## config.mk

```make
export PLATFORM = asap7
export DESIGN_NAME = rf_read_streamer_flat
export DESIGN_NICKNAME = d
export VERILOG_FILES = /design/src/rtl/rf_read_streamer_pkg.sv /design/src/rtl/rf_read_streamer_if.sv /design/src/rtl/rf_read_streamer_pipe_reg.sv /design/src/rtl/rf_read_streamer.sv /design/src/flat_wrapper.sv
export SDC_FILE = /design/constraint.sdc
export NUM_CORES = 1
export LEC_CHECK = 0
export ABC_AREA = 0
export BUFFER_PORTS_ARGS = -buffer_cell BUFx3_ASAP7_75t_R
export CORE_ASPECT_RATIO = 2
export CORE_MARGIN = 3
export CORE_UTILIZATION = 54
export CORNER = TC
export DETAILED_ROUTE_END_ITERATION = 10
export PLACE_DENSITY = 0.81
export REMOVE_ABC_BUFFERS = 1
export SLEW_MARGIN = 0
export SYNTH_ARGS = -nofsm -noshare
export SYNTH_HDL_FRONTEND = slang
export SYNTH_SLANG_ARGS = --single-unit
export TNS_END_PERCENT = 1
```

## constraint.sdc

```tcl
# times in ps, capacitances in fF
create_clock -name clk -period 340 [get_ports clk]
set_clock_uncertainty 20 [all_clocks]
set_input_delay 34 -clock clk [delete_from_list [all_inputs] [get_ports clk]]
set_output_delay 34 -clock clk [all_outputs]
set_load 2 [all_outputs]
```

## src/rtl/rf_read_streamer_pkg.sv

```systemverilog
// Shared types and default sizing for the register-file read streamer.
// Latency: n/a (types and constants only).
// Backpressure: n/a.
package rf_read_streamer_pkg;

  localparam int RS_DATA_WIDTH    = 8;
  localparam int RS_ADDRESS_WIDTH = 5;
  localparam int RS_DATA_DEPTH    = 2 ** RS_ADDRESS_WIDTH;
  // One extra bit so a full-bank count (DATA_DEPTH rows) fits.
  localparam int RS_LEN_WIDTH     = RS_ADDRESS_WIDTH + 1;

  typedef enum logic [1:0] {
    RS_IDLE,
    RS_STREAM,
    RS_DRAIN
  } rf_rs_state_t;

endpackage

```

## src/rtl/rf_read_streamer_if.sv

```systemverilog
// Command, bank-read and output-stream bundle for rf_read_streamer.
// Latency: n/a (wires only).
// Backpressure: cmd uses valid/ready, output stream uses valid/ready.
// Optional: RF_READ_STREAMER_LAST_EN adds out_last.
interface rf_read_streamer_if #(
  parameter int DATA_WIDTH    = 8,
  parameter int ADDRESS_WIDTH = 5,
  parameter int LEN_WIDTH     = ADDRESS_WIDTH + 1
);

  logic                     cmd_valid;
  logic                     cmd_ready;
  logic [ADDRESS_WIDTH-1:0] cmd_base;
  logic [LEN_WIDTH-1:0]     cmd_len;
  logic [ADDRESS_WIDTH-1:0] cmd_stride;
  logic [ADDRESS_WIDTH-1:0] rd_addr;
  logic [DATA_WIDTH-1:0]    rd_data;
  logic                     out_valid;
  logic                     out_ready;
  logic [DATA_WIDTH-1:0]    out_data;
  logic                     done;
`ifdef RF_READ_STREAMER_LAST_EN
  logic                     out_last;
`endif

  // Streamer side.
  modport slave (
    input  cmd_valid, cmd_base, cmd_len, cmd_stride, rd_data, out_ready,
    output cmd_ready, rd_addr, out_valid, out_data, done
`ifdef RF_READ_STREAMER_LAST_EN
    , output out_last
`endif
  );

  // Command source / bank / downstream side.
  modport master (
    output cmd_valid, cmd_base, cmd_len, cmd_stride, rd_data, out_ready,
    input  cmd_ready, rd_addr, out_valid, out_data, done
`ifdef RF_READ_STREAMER_LAST_EN
    , input out_last
`endif
  );

endinterface

```

## src/rtl/rf_read_streamer_pipe_reg.sv

```systemverilog
// One-entry valid/ready output register (rf_pipe_reg), parameterised by width.
// Latency: 1 cycle from src accept to dst_vld.
// Backpressure: src_rdy = !dst_vld | dst_rdy; held data is stable while stalled.
module rf_pipe_reg #(
  parameter int WIDTH = 8
) (
  input  logic             clk,
  input  logic             rst,
  input  logic             src_vld,
  output logic             src_rdy,
  input  logic [WIDTH-1:0] src_dat,
  output logic             dst_vld,
  input  logic             dst_rdy,
  output logic [WIDTH-1:0] dst_dat
);

  // Accept a new word whenever the slot is empty or is being drained this cycle.
  assign src_rdy = !dst_vld || dst_rdy;

  // Load on accept; otherwise release the slot once downstream takes it.
  always_ff @(posedge clk) begin
    if (rst) begin
      dst_vld <= 1'b0;
      dst_dat <= '0;
    end else if (src_vld && src_rdy) begin
      dst_vld <= 1'b1;
      dst_dat <= src_dat;
    end else if (dst_rdy) begin
      dst_vld <= 1'b0;
    end
  end

endmodule

```

## src/rtl/rf_read_streamer.sv

```systemverilog
// Read sequencer for a distributed-RAM register-file bank: base/len/stride command to row stream.
// Latency: first out_valid one edge after the accept edge (accept edge, then capture edge); 1 row/cycle.
// Backpressure: out_ready low freezes capture and address advance; cmd_ready low while busy or during done.
// Optional: RF_READ_STREAMER_LAST_EN adds out_last, flagging the final row of each command.
module rf_read_streamer
  import rf_read_streamer_pkg::*;
#(
  parameter int DATA_WIDTH    = RS_DATA_WIDTH,
  parameter int DATA_DEPTH    = RS_DATA_DEPTH,
  parameter int ADDRESS_WIDTH = RS_ADDRESS_WIDTH,
  parameter int LEN_WIDTH     = ADDRESS_WIDTH + 1
) (
  input  logic                clk,
  input  logic                rst,
  rf_read_streamer_if.slave   bus
);

`ifdef RF_READ_STREAMER_LAST_EN
  localparam int PW = DATA_WIDTH + 1;
`else
  localparam int PW = DATA_WIDTH;
`endif

  rf_rs_state_t             state;
  logic [ADDRESS_WIDTH-1:0] addr;
  logic [ADDRESS_WIDTH-1:0] stride_q;
  logic [LEN_WIDTH-1:0]     remaining;
  logic                     done_q;

  logic                     cmd_fire;
  logic                     cap_vld;
  logic                     cap_rdy;
  logic                     capture;
  logic                     last_row;
  logic [PW-1:0]            cap_dat;
  logic [PW-1:0]            held_dat;
  logic                     held_vld;

  // Blocking cmd_ready during the done cycle keeps done and a new accept apart.
  assign bus.cmd_ready = (state == RS_IDLE) && !done_q;
  assign cmd_fire      = bus.cmd_valid && bus.cmd_ready;
  assign bus.rd_addr   = addr;
  assign bus.done      = done_q;

  assign cap_vld  = (state == RS_STREAM);
  assign capture  = cap_vld && cap_rdy;
  assign last_row = (remaining == LEN_WIDTH'(1));

`ifdef RF_READ_STREAMER_LAST_EN
  assign cap_dat = {last_row, bus.rd_data};
  assign {bus.out_last, bus.out_data} = held_dat;
`else
  assign cap_dat      = bus.rd_data;
  assign bus.out_data = held_dat;
`endif
  assign bus.out_valid = held_vld;

  // Sequencer: command latch, address/count advance per captured row, done pulse.
  always_ff @(posedge clk) begin
    if (rst) begin
      state     <= RS_IDLE;
      addr      <= '0;
      stride_q  <= '0;
      remaining <= '0;
      done_q    <= 1'b0;
    end else begin
      done_q <= 1'b0;
      case (state)
        RS_IDLE: begin
          if (cmd_fire) begin
            addr      <= bus.cmd_base;
            stride_q  <= bus.cmd_stride;
            remaining <= bus.cmd_len;
            if (bus.cmd_len == '0) begin
              done_q <= 1'b1;
            end else begin
              state <= RS_STREAM;
            end
          end
        end
        RS_STREAM: begin
          if (capture) begin
            // Natural truncation gives modulo-DATA_DEPTH wrap.
            addr      <= addr + stride_q;
            remaining <= remaining - LEN_WIDTH'(1);
            if (last_row) begin
              state <= RS_DRAIN;
            end
          end
        end
        RS_DRAIN: begin
          if (held_vld && bus.out_ready) begin
            done_q <= 1'b1;
            state  <= RS_IDLE;
          end
        end
        default: state <= RS_IDLE;
      endcase
    end
  end

  rf_pipe_reg #(
    .WIDTH (PW)
  ) u_out_reg (
    .clk     (clk),
    .rst     (rst),
    .src_vld (cap_vld),
    .src_rdy (cap_rdy),
    .src_dat (cap_dat),
    .dst_vld (held_vld),
    .dst_rdy (bus.out_ready),
    .dst_dat (held_dat)
  );

endmodule
```

## src/flat_wrapper.sv

```systemverilog
// flat-port wrapper written by rule: the top's interface ports become plain ports
module rf_read_streamer_flat import rf_read_streamer_pkg::*;
#(
  parameter int DATA_WIDTH    = RS_DATA_WIDTH,
  parameter int DATA_DEPTH    = RS_DATA_DEPTH,
  parameter int ADDRESS_WIDTH = RS_ADDRESS_WIDTH,
  parameter int LEN_WIDTH     = ADDRESS_WIDTH + 1
)
  (clk, rst, bus_cmd_valid, bus_cmd_base, bus_cmd_len, bus_cmd_stride, bus_rd_data, bus_out_ready, bus_cmd_ready, bus_rd_addr, bus_out_valid, bus_out_data, bus_done);
  rf_read_streamer_if #(.DATA_WIDTH(DATA_WIDTH), .ADDRESS_WIDTH(ADDRESS_WIDTH), .LEN_WIDTH(LEN_WIDTH)) bus_i ();
  input  logic clk;
  input  logic rst;
  input wire logic [$bits(bus_i.cmd_valid)-1:0] bus_cmd_valid;
  input wire logic [$bits(bus_i.cmd_base)-1:0] bus_cmd_base;
  input wire logic [$bits(bus_i.cmd_len)-1:0] bus_cmd_len;
  input wire logic [$bits(bus_i.cmd_stride)-1:0] bus_cmd_stride;
  input wire logic [$bits(bus_i.rd_data)-1:0] bus_rd_data;
  input wire logic [$bits(bus_i.out_ready)-1:0] bus_out_ready;
  output wire logic [$bits(bus_i.cmd_ready)-1:0] bus_cmd_ready;
  output wire logic [$bits(bus_i.rd_addr)-1:0] bus_rd_addr;
  output wire logic [$bits(bus_i.out_valid)-1:0] bus_out_valid;
  output wire logic [$bits(bus_i.out_data)-1:0] bus_out_data;
  output wire logic [$bits(bus_i.done)-1:0] bus_done;
  assign bus_i.cmd_valid = bus_cmd_valid;
  assign bus_i.cmd_base = bus_cmd_base;
  assign bus_i.cmd_len = bus_cmd_len;
  assign bus_i.cmd_stride = bus_cmd_stride;
  assign bus_i.rd_data = bus_rd_data;
  assign bus_i.out_ready = bus_out_ready;
  assign bus_cmd_ready = bus_i.cmd_ready;
  assign bus_rd_addr = bus_i.rd_addr;
  assign bus_out_valid = bus_i.out_valid;
  assign bus_out_data = bus_i.out_data;
  assign bus_done = bus_i.done;
  rf_read_streamer #(.DATA_WIDTH(DATA_WIDTH), .DATA_DEPTH(DATA_DEPTH), .ADDRESS_WIDTH(ADDRESS_WIDTH), .LEN_WIDTH(LEN_WIDTH)) u_core (.clk(clk), .rst(rst), .bus(bus_i));
endmodule
```

# After elaboration in Yosys (flattened, before gate mapping)
# Index checks and enable logic that the tools add are counted.
[totals]
output_inout_bits = 16
memories = 0
mem_bits_rw = 0
latch_bits = 0
romBits = 0
register_bits = 28
[classes]
magnitude_cmp = 0
shifts = 0
bitwise_logic = 0
n_mul = 0
reduce_logical = 14
n_mux = 18
n_addsub = 2
n_eq_ne = 8
n_div = 0
[ops]
columns = ["operator", "n"]
rows = [
  ["$mux W6", 2],
  ["$pmux W6 S2", 1],
  ["$mux W2", 5],
  ["$mux W5", 2],
  ["$pmux W5 S2", 1],
  ["$eq A6 B1 Y1 const B", 1],
  ["$logic_not A6 Y1", 1],
  ["$ne A2 B2 Y1 const B", 3],
  ["$pmux W2 S3", 1],
  ["$sub A6 B1 Y6 const B", 1],
  ["$add A5 B5 Y5", 1],
  ["$mux W1", 5],
  ["$reduce_and A5 Y1", 1],
  ["$logic_and A1 B1 Y1", 4],
  ["$ne A2 B1 Y1 const B", 2],
  ["$reduce_bool A2 Y1", 2],
  ["$reduce_and A3 Y1", 1],
  ["$eq A2 B1 Y1 const B", 1],
  ["$eq A2 B2 Y1 const B", 1],
  ["$logic_not A1 Y1", 2],
  ["$logic_not A2 Y1", 1],
  ["$pmux W1 S2", 1],
  ["$reduce_and A2 Y1", 1],
  ["$logic_or A1 B1 Y1", 1],
]

# Depth between registers and ports, before layout
[logic_depth]
depth_word = 5
depth_mapped = 8
ltp_nobuf = 8

# By module
# A second synthesis with hierarchy kept.
[unflattened]
cells_unflattened = 179
hier_area_um2 = 23.080
[by_module_without_submodules]
columns = ["module", "area_per_inst_um2", "cells_each", "seq_area_each_um2", "instances"]
rows = [
  ["rf_read_streamer", 17.686, 137, 5.540, 1],
  ["rf_pipe_reg", 5.395, 42, 2.624, 1],
]

# Worst setup path before layout
# OpenSTA, ideal clock, no wires.
[synth_path]
path_type = "flip-flop to flip-flop"
start = "register u_core.stride_q[0]"
end = "register u_core.addr[3] (netlist: u_core.bus.rd_addr[3])"
path_slack_ps = 16.3
setup_ps = 6.8
stages_incl_launch_ff = 9
path_buffers = 0
arrival_ps = 296.9
t_required_ps = 313.2
path_cell_list = "DFFHQNx1 NOR2x1 FAx1 FAx1 XNOR2x2 XNOR2x2 AND2x2 AO221x1 OA211x2"
[synth_via]
elab_chain_len = 3
[synth_rtl]
columns = ["element", "line", "text"]
rows = [
  ["start, declared", "rf_read_streamer.sv:26", "logic [ADDRESS_WIDTH-1:0] stride_q;"],
  ["start signal, assigned", "rf_read_streamer.sv:72", "stride_q <= bus.cmd_stride;"],
  ["$add A5 B5 Y5", "rf_read_streamer.sv:84", "addr <= addr + stride_q;"],
  ["$mux W5", "rf_read_streamer.sv:82", "if (capture) begin"],
  ["$pmux W5 S2", "rf_read_streamer.sv:68", "case (state)"],
  ["end signal, assigned", "rf_read_streamer.sv:71", "addr <= bus.cmd_base;"],
  ["end signal, assigned", "rf_read_streamer.sv:84", ""],
  ["end, declared", "rf_read_streamer.sv:25", "logic [ADDRESS_WIDTH-1:0] addr;"],
]
# Every way passes these cells. The select of a mux whose other input is x is not followed.
# A chain may end at the register's enable or synchronous reset.

# Worst setup path after layout
[layout_path]
start = "register u_core.addr[0] (netlist: u_core.bus.rd_addr[0])"
end = "register u_core.addr[3] (netlist: u_core.bus.rd_addr[3])"
[layout_via]
elab_chain_len = 3
[layout_rtl]
columns = ["element", "line"]
rows = [
  ["$add A5 B5 Y5", "rf_read_streamer.sv:84"],
  ["$mux W5", "rf_read_streamer.sv:82"],
  ["$pmux W5 S2", "rf_read_streamer.sv:68"],
]
# Every way passes these cells. The select of a mux whose other input is x is not followed.

==> impl_metrics.ini <==
[route]
drc = 0
via_count = 1913
via_per_inst = 6.035
drt_iter0_drc = 49
ant_nets = 0
wl_per_cell_um = 1.836
routed_wirelength_um = 582
first_pass_iters = 4

[timing]
slew_headroom_pct = 56.17
hold_viol = 0
final.setup.worst_slack_ps = 21.26
fin_setup_tns_ps = 0
fin_crit_sh_pct = 93.75
slew_violations = 0
tightest_slew_ps = 140.3
rsz0062_at_grt = false
setup_viol = 0
fin_crit_ps = 318.7
fmax_mhz = 3137

[place]
placed_area_um2 = 27.34
place_congestion = 0.5152
dp_slack_ps = 21.12
portBuffers = 43
dp_hpwl_um = 452.2

[pwr]
total_power_uw = 310.6
peakVddDrop_mv = 3.310
p_leak_uw = 0.02550
pwr_density_cell_mw_per_mm2 = 10270

[synth]
syn_area_um2 = 22.40
ys_warn_count = 1
synth_cell_types = 30
ys_ff_latch = 28
avgSynthCellArea_um2 = 0.1265
syn-instance-count = 177
synth.yosys.seq_area_share_pct = 36.46

[global_route]
track_usage_pct = 4.314
grt_pass1_wl_um = 887
grt_max_degree = 23
grt_pass1_vias = 1903
grt-ovfl-total = 0

[clock_network]
post_cts_resized = 0
cts_tree = done
clock_path_buffers = 2
path_clk_slew_ps = 47
root_buffer = BUFx2
cts_made_buffers = 3
clk_latency_ps = 54
h-tree-depth = 1
cts.sinks = 28

[hold_path]
whs_endpoint = u_core.stride_q[4]$_SDFFE_PP0P_
hold_path_depth = 3
hold_path_class = in -> reg
min-delay-start = bus_cmd_stride[4]

[floorplanning]
io_pins = 44
coreArea_um2 = 38.72
fp-row-count = 32
floorplan.die.width_um = 10.55
die_area_um2 = 159.4
initial_core_util_pct = 57.83
fp.dieH_um = 15.11

[run_status]
status = finished clean

[setup_path]
worstSetupStartpointType = register
r2r_start = u_core.bus.rd_addr[0]$_SDFFE_PP0P_
crit_type = reg -> reg
required_ps = 379
end_kind = register
r2r_cells = 8
r2r_slack_ps = 21
r2r_end = u_core.bus.rd_addr[3]$_SDFFE_PP0P_
cp_max_fo = 3
worstPathArrival_ps = 357

[flow_run]
cap_violations = 0

[cells_and_area]
antenna_cells = 0
drive_above_1_share_pct = 49.80
final_cell_area_um2 = 30.25
mostFrequentLayoutCells = BUFx3 (49), BUFx2 (39), DFFHQNx1 (28), INVx1 (24), NAND2x1 (19)
final_nets = 284
area_growth_pct = 35.09
final_common_cell = BUFx3
==> layer usage <==
metal  up-vias  routed length [um]  global-route usage [%]
M7           -                   0                       0
M6           0                   0                       0
M5           0                  38                   2.212
M4          22                  68                   2.270
M3         106                 281                   8.770
M2        1022                 193                   7.739
M1         763                   -                       -
==> per-stage QoR <==
stage / utilization, % / hold slack (ps) / std cells
after floorplan: - / 8.709 / 164
after global placement: 70.59 / 36.84 / 277
after detailed placement: 70.59 / 36.63 / 277
after CTS: 76.62 / 0.03077 / 309
after global routing: 78.13 / 0.05912 / 317
final: 78.13 / 2.276 / 317
==> timing repair <==
action	CTS	global route
hold buffers	28	8
endpoints found under the hold margin	23	8
setup buffers	0	0
==> Yosys cell counts, drive strengths merged <==
master / instances / share of area, %
NOR2: 7 / 2.7
DFFHQN: 28 / 36
OA211: 18 / 9.4
BUF: 13 / 5.4
OR3: 4 / 1.6
AO21: 12 / 4.7
AOI21: 5 / 2.6
AND3: 6 / 2.3
AOI211: 2 / 1.6
OR4: 1 / 0.46
AO221: 3 / 2.0
AO32: 2 / 1.0
NAND2: 19 / 7.4
AND5: 2 / 1.0
AND4: 6 / 2.9
AO22: 4 / 2.3
AND2: 5 / 2.0
OAI21: 2 / 1.0
OAI22: 1 / 0.65
OR2: 1 / 0.39
INV: 24 / 4.7
FA: 2 / 1.8
OA22: 1 / 0.65
OA21: 6 / 2.7
XNOR2: 3 / 2.1
==> cells by family after synthesis <==
| group | count (synthesis) | synth area share [%] |
|---|---|---|
| AOI/OAI and AO/OA | 56 | 28.71 |
| xor gates and xnor gates | 3 | 2.148 |
| adders and majority gates | 2 | 1.823 |
| buffers and inverters | 37 | 10.09 |
| DFF | 28 | 36.46 |
| and+or+nand+nor | 51 | 20.77 |
==> sequential cells by signal, indices dropped and copies added, names as in the netlist <==
| name | cells |
|---|---|
| u_core.bus.rd_addr | 5 |
| u_core.state | 2 |
| u_core.remaining | 6 |
| u_core.u_out_reg.dst_vld | 1 |
| u_core.stride_q | 5 |
| u_core.bus.done | 1 |
| u_core.u_out_reg.dst_dat | 8 |
==> report_power, final <==
group / leakage [uW] / switching (uW) / internal, uW / total [uW]
Sequential: 0.00631 / 15.7 / 121 / 136
Clock: 0.000281 / 30.2 / 10.5 / 40.7
Combinational: 0.0189 / 61.8 / 71.6 / 133
==> critical path: stages, from the launching register on <==
cell	delay (ps)
DFFHQNx1	69
NOR2x1	19
FAx1	35
FAx1	30
XNOR2x2	36
XNOR2x2	34
AND2x2	19
AO221x1	29
OA211x2	35
==> final cells by class <==
type | count | area (um2)
multi-input combinational | 112 | 11.97
fill | 199 | 8.471
sequential | 28 | 8.165
timing repair buffer | 85 | 6.911
tap | 64 | 1.866
inverter | 24 | 1.050
clock buffer | 3 | 0.2187
clock inverter | 1 | 0.07290
==> how the worst max path moves through the flow <==
stage                                       startpoint                                 end  depth (start not counted)
global placement    u_core.bus.rd_addr[0]$_SDFFE_PP0P_  u_core.bus.rd_addr[3]$_SDFFE_PP0P_                          8
global route        u_core.bus.rd_addr[0]$_SDFFE_PP0P_  u_core.bus.rd_addr[3]$_SDFFE_PP0P_                          8
finish              u_core.bus.rd_addr[0]$_SDFFE_PP0P_  u_core.bus.rd_addr[3]$_SDFFE_PP0P_                          8
detailed placement  u_core.bus.rd_addr[0]$_SDFFE_PP0P_  u_core.bus.rd_addr[3]$_SDFFE_PP0P_                          8
floorplan              u_core.stride_q[0]$_SDFFE_PP0P_  u_core.bus.rd_addr[3]$_SDFFE_PP0P_                          8
CTS                 u_core.bus.rd_addr[0]$_SDFFE_PP0P_  u_core.bus.rd_addr[3]$_SDFFE_PP0P_                          8
Note: power is estimated with default switching activity, not from simulation.
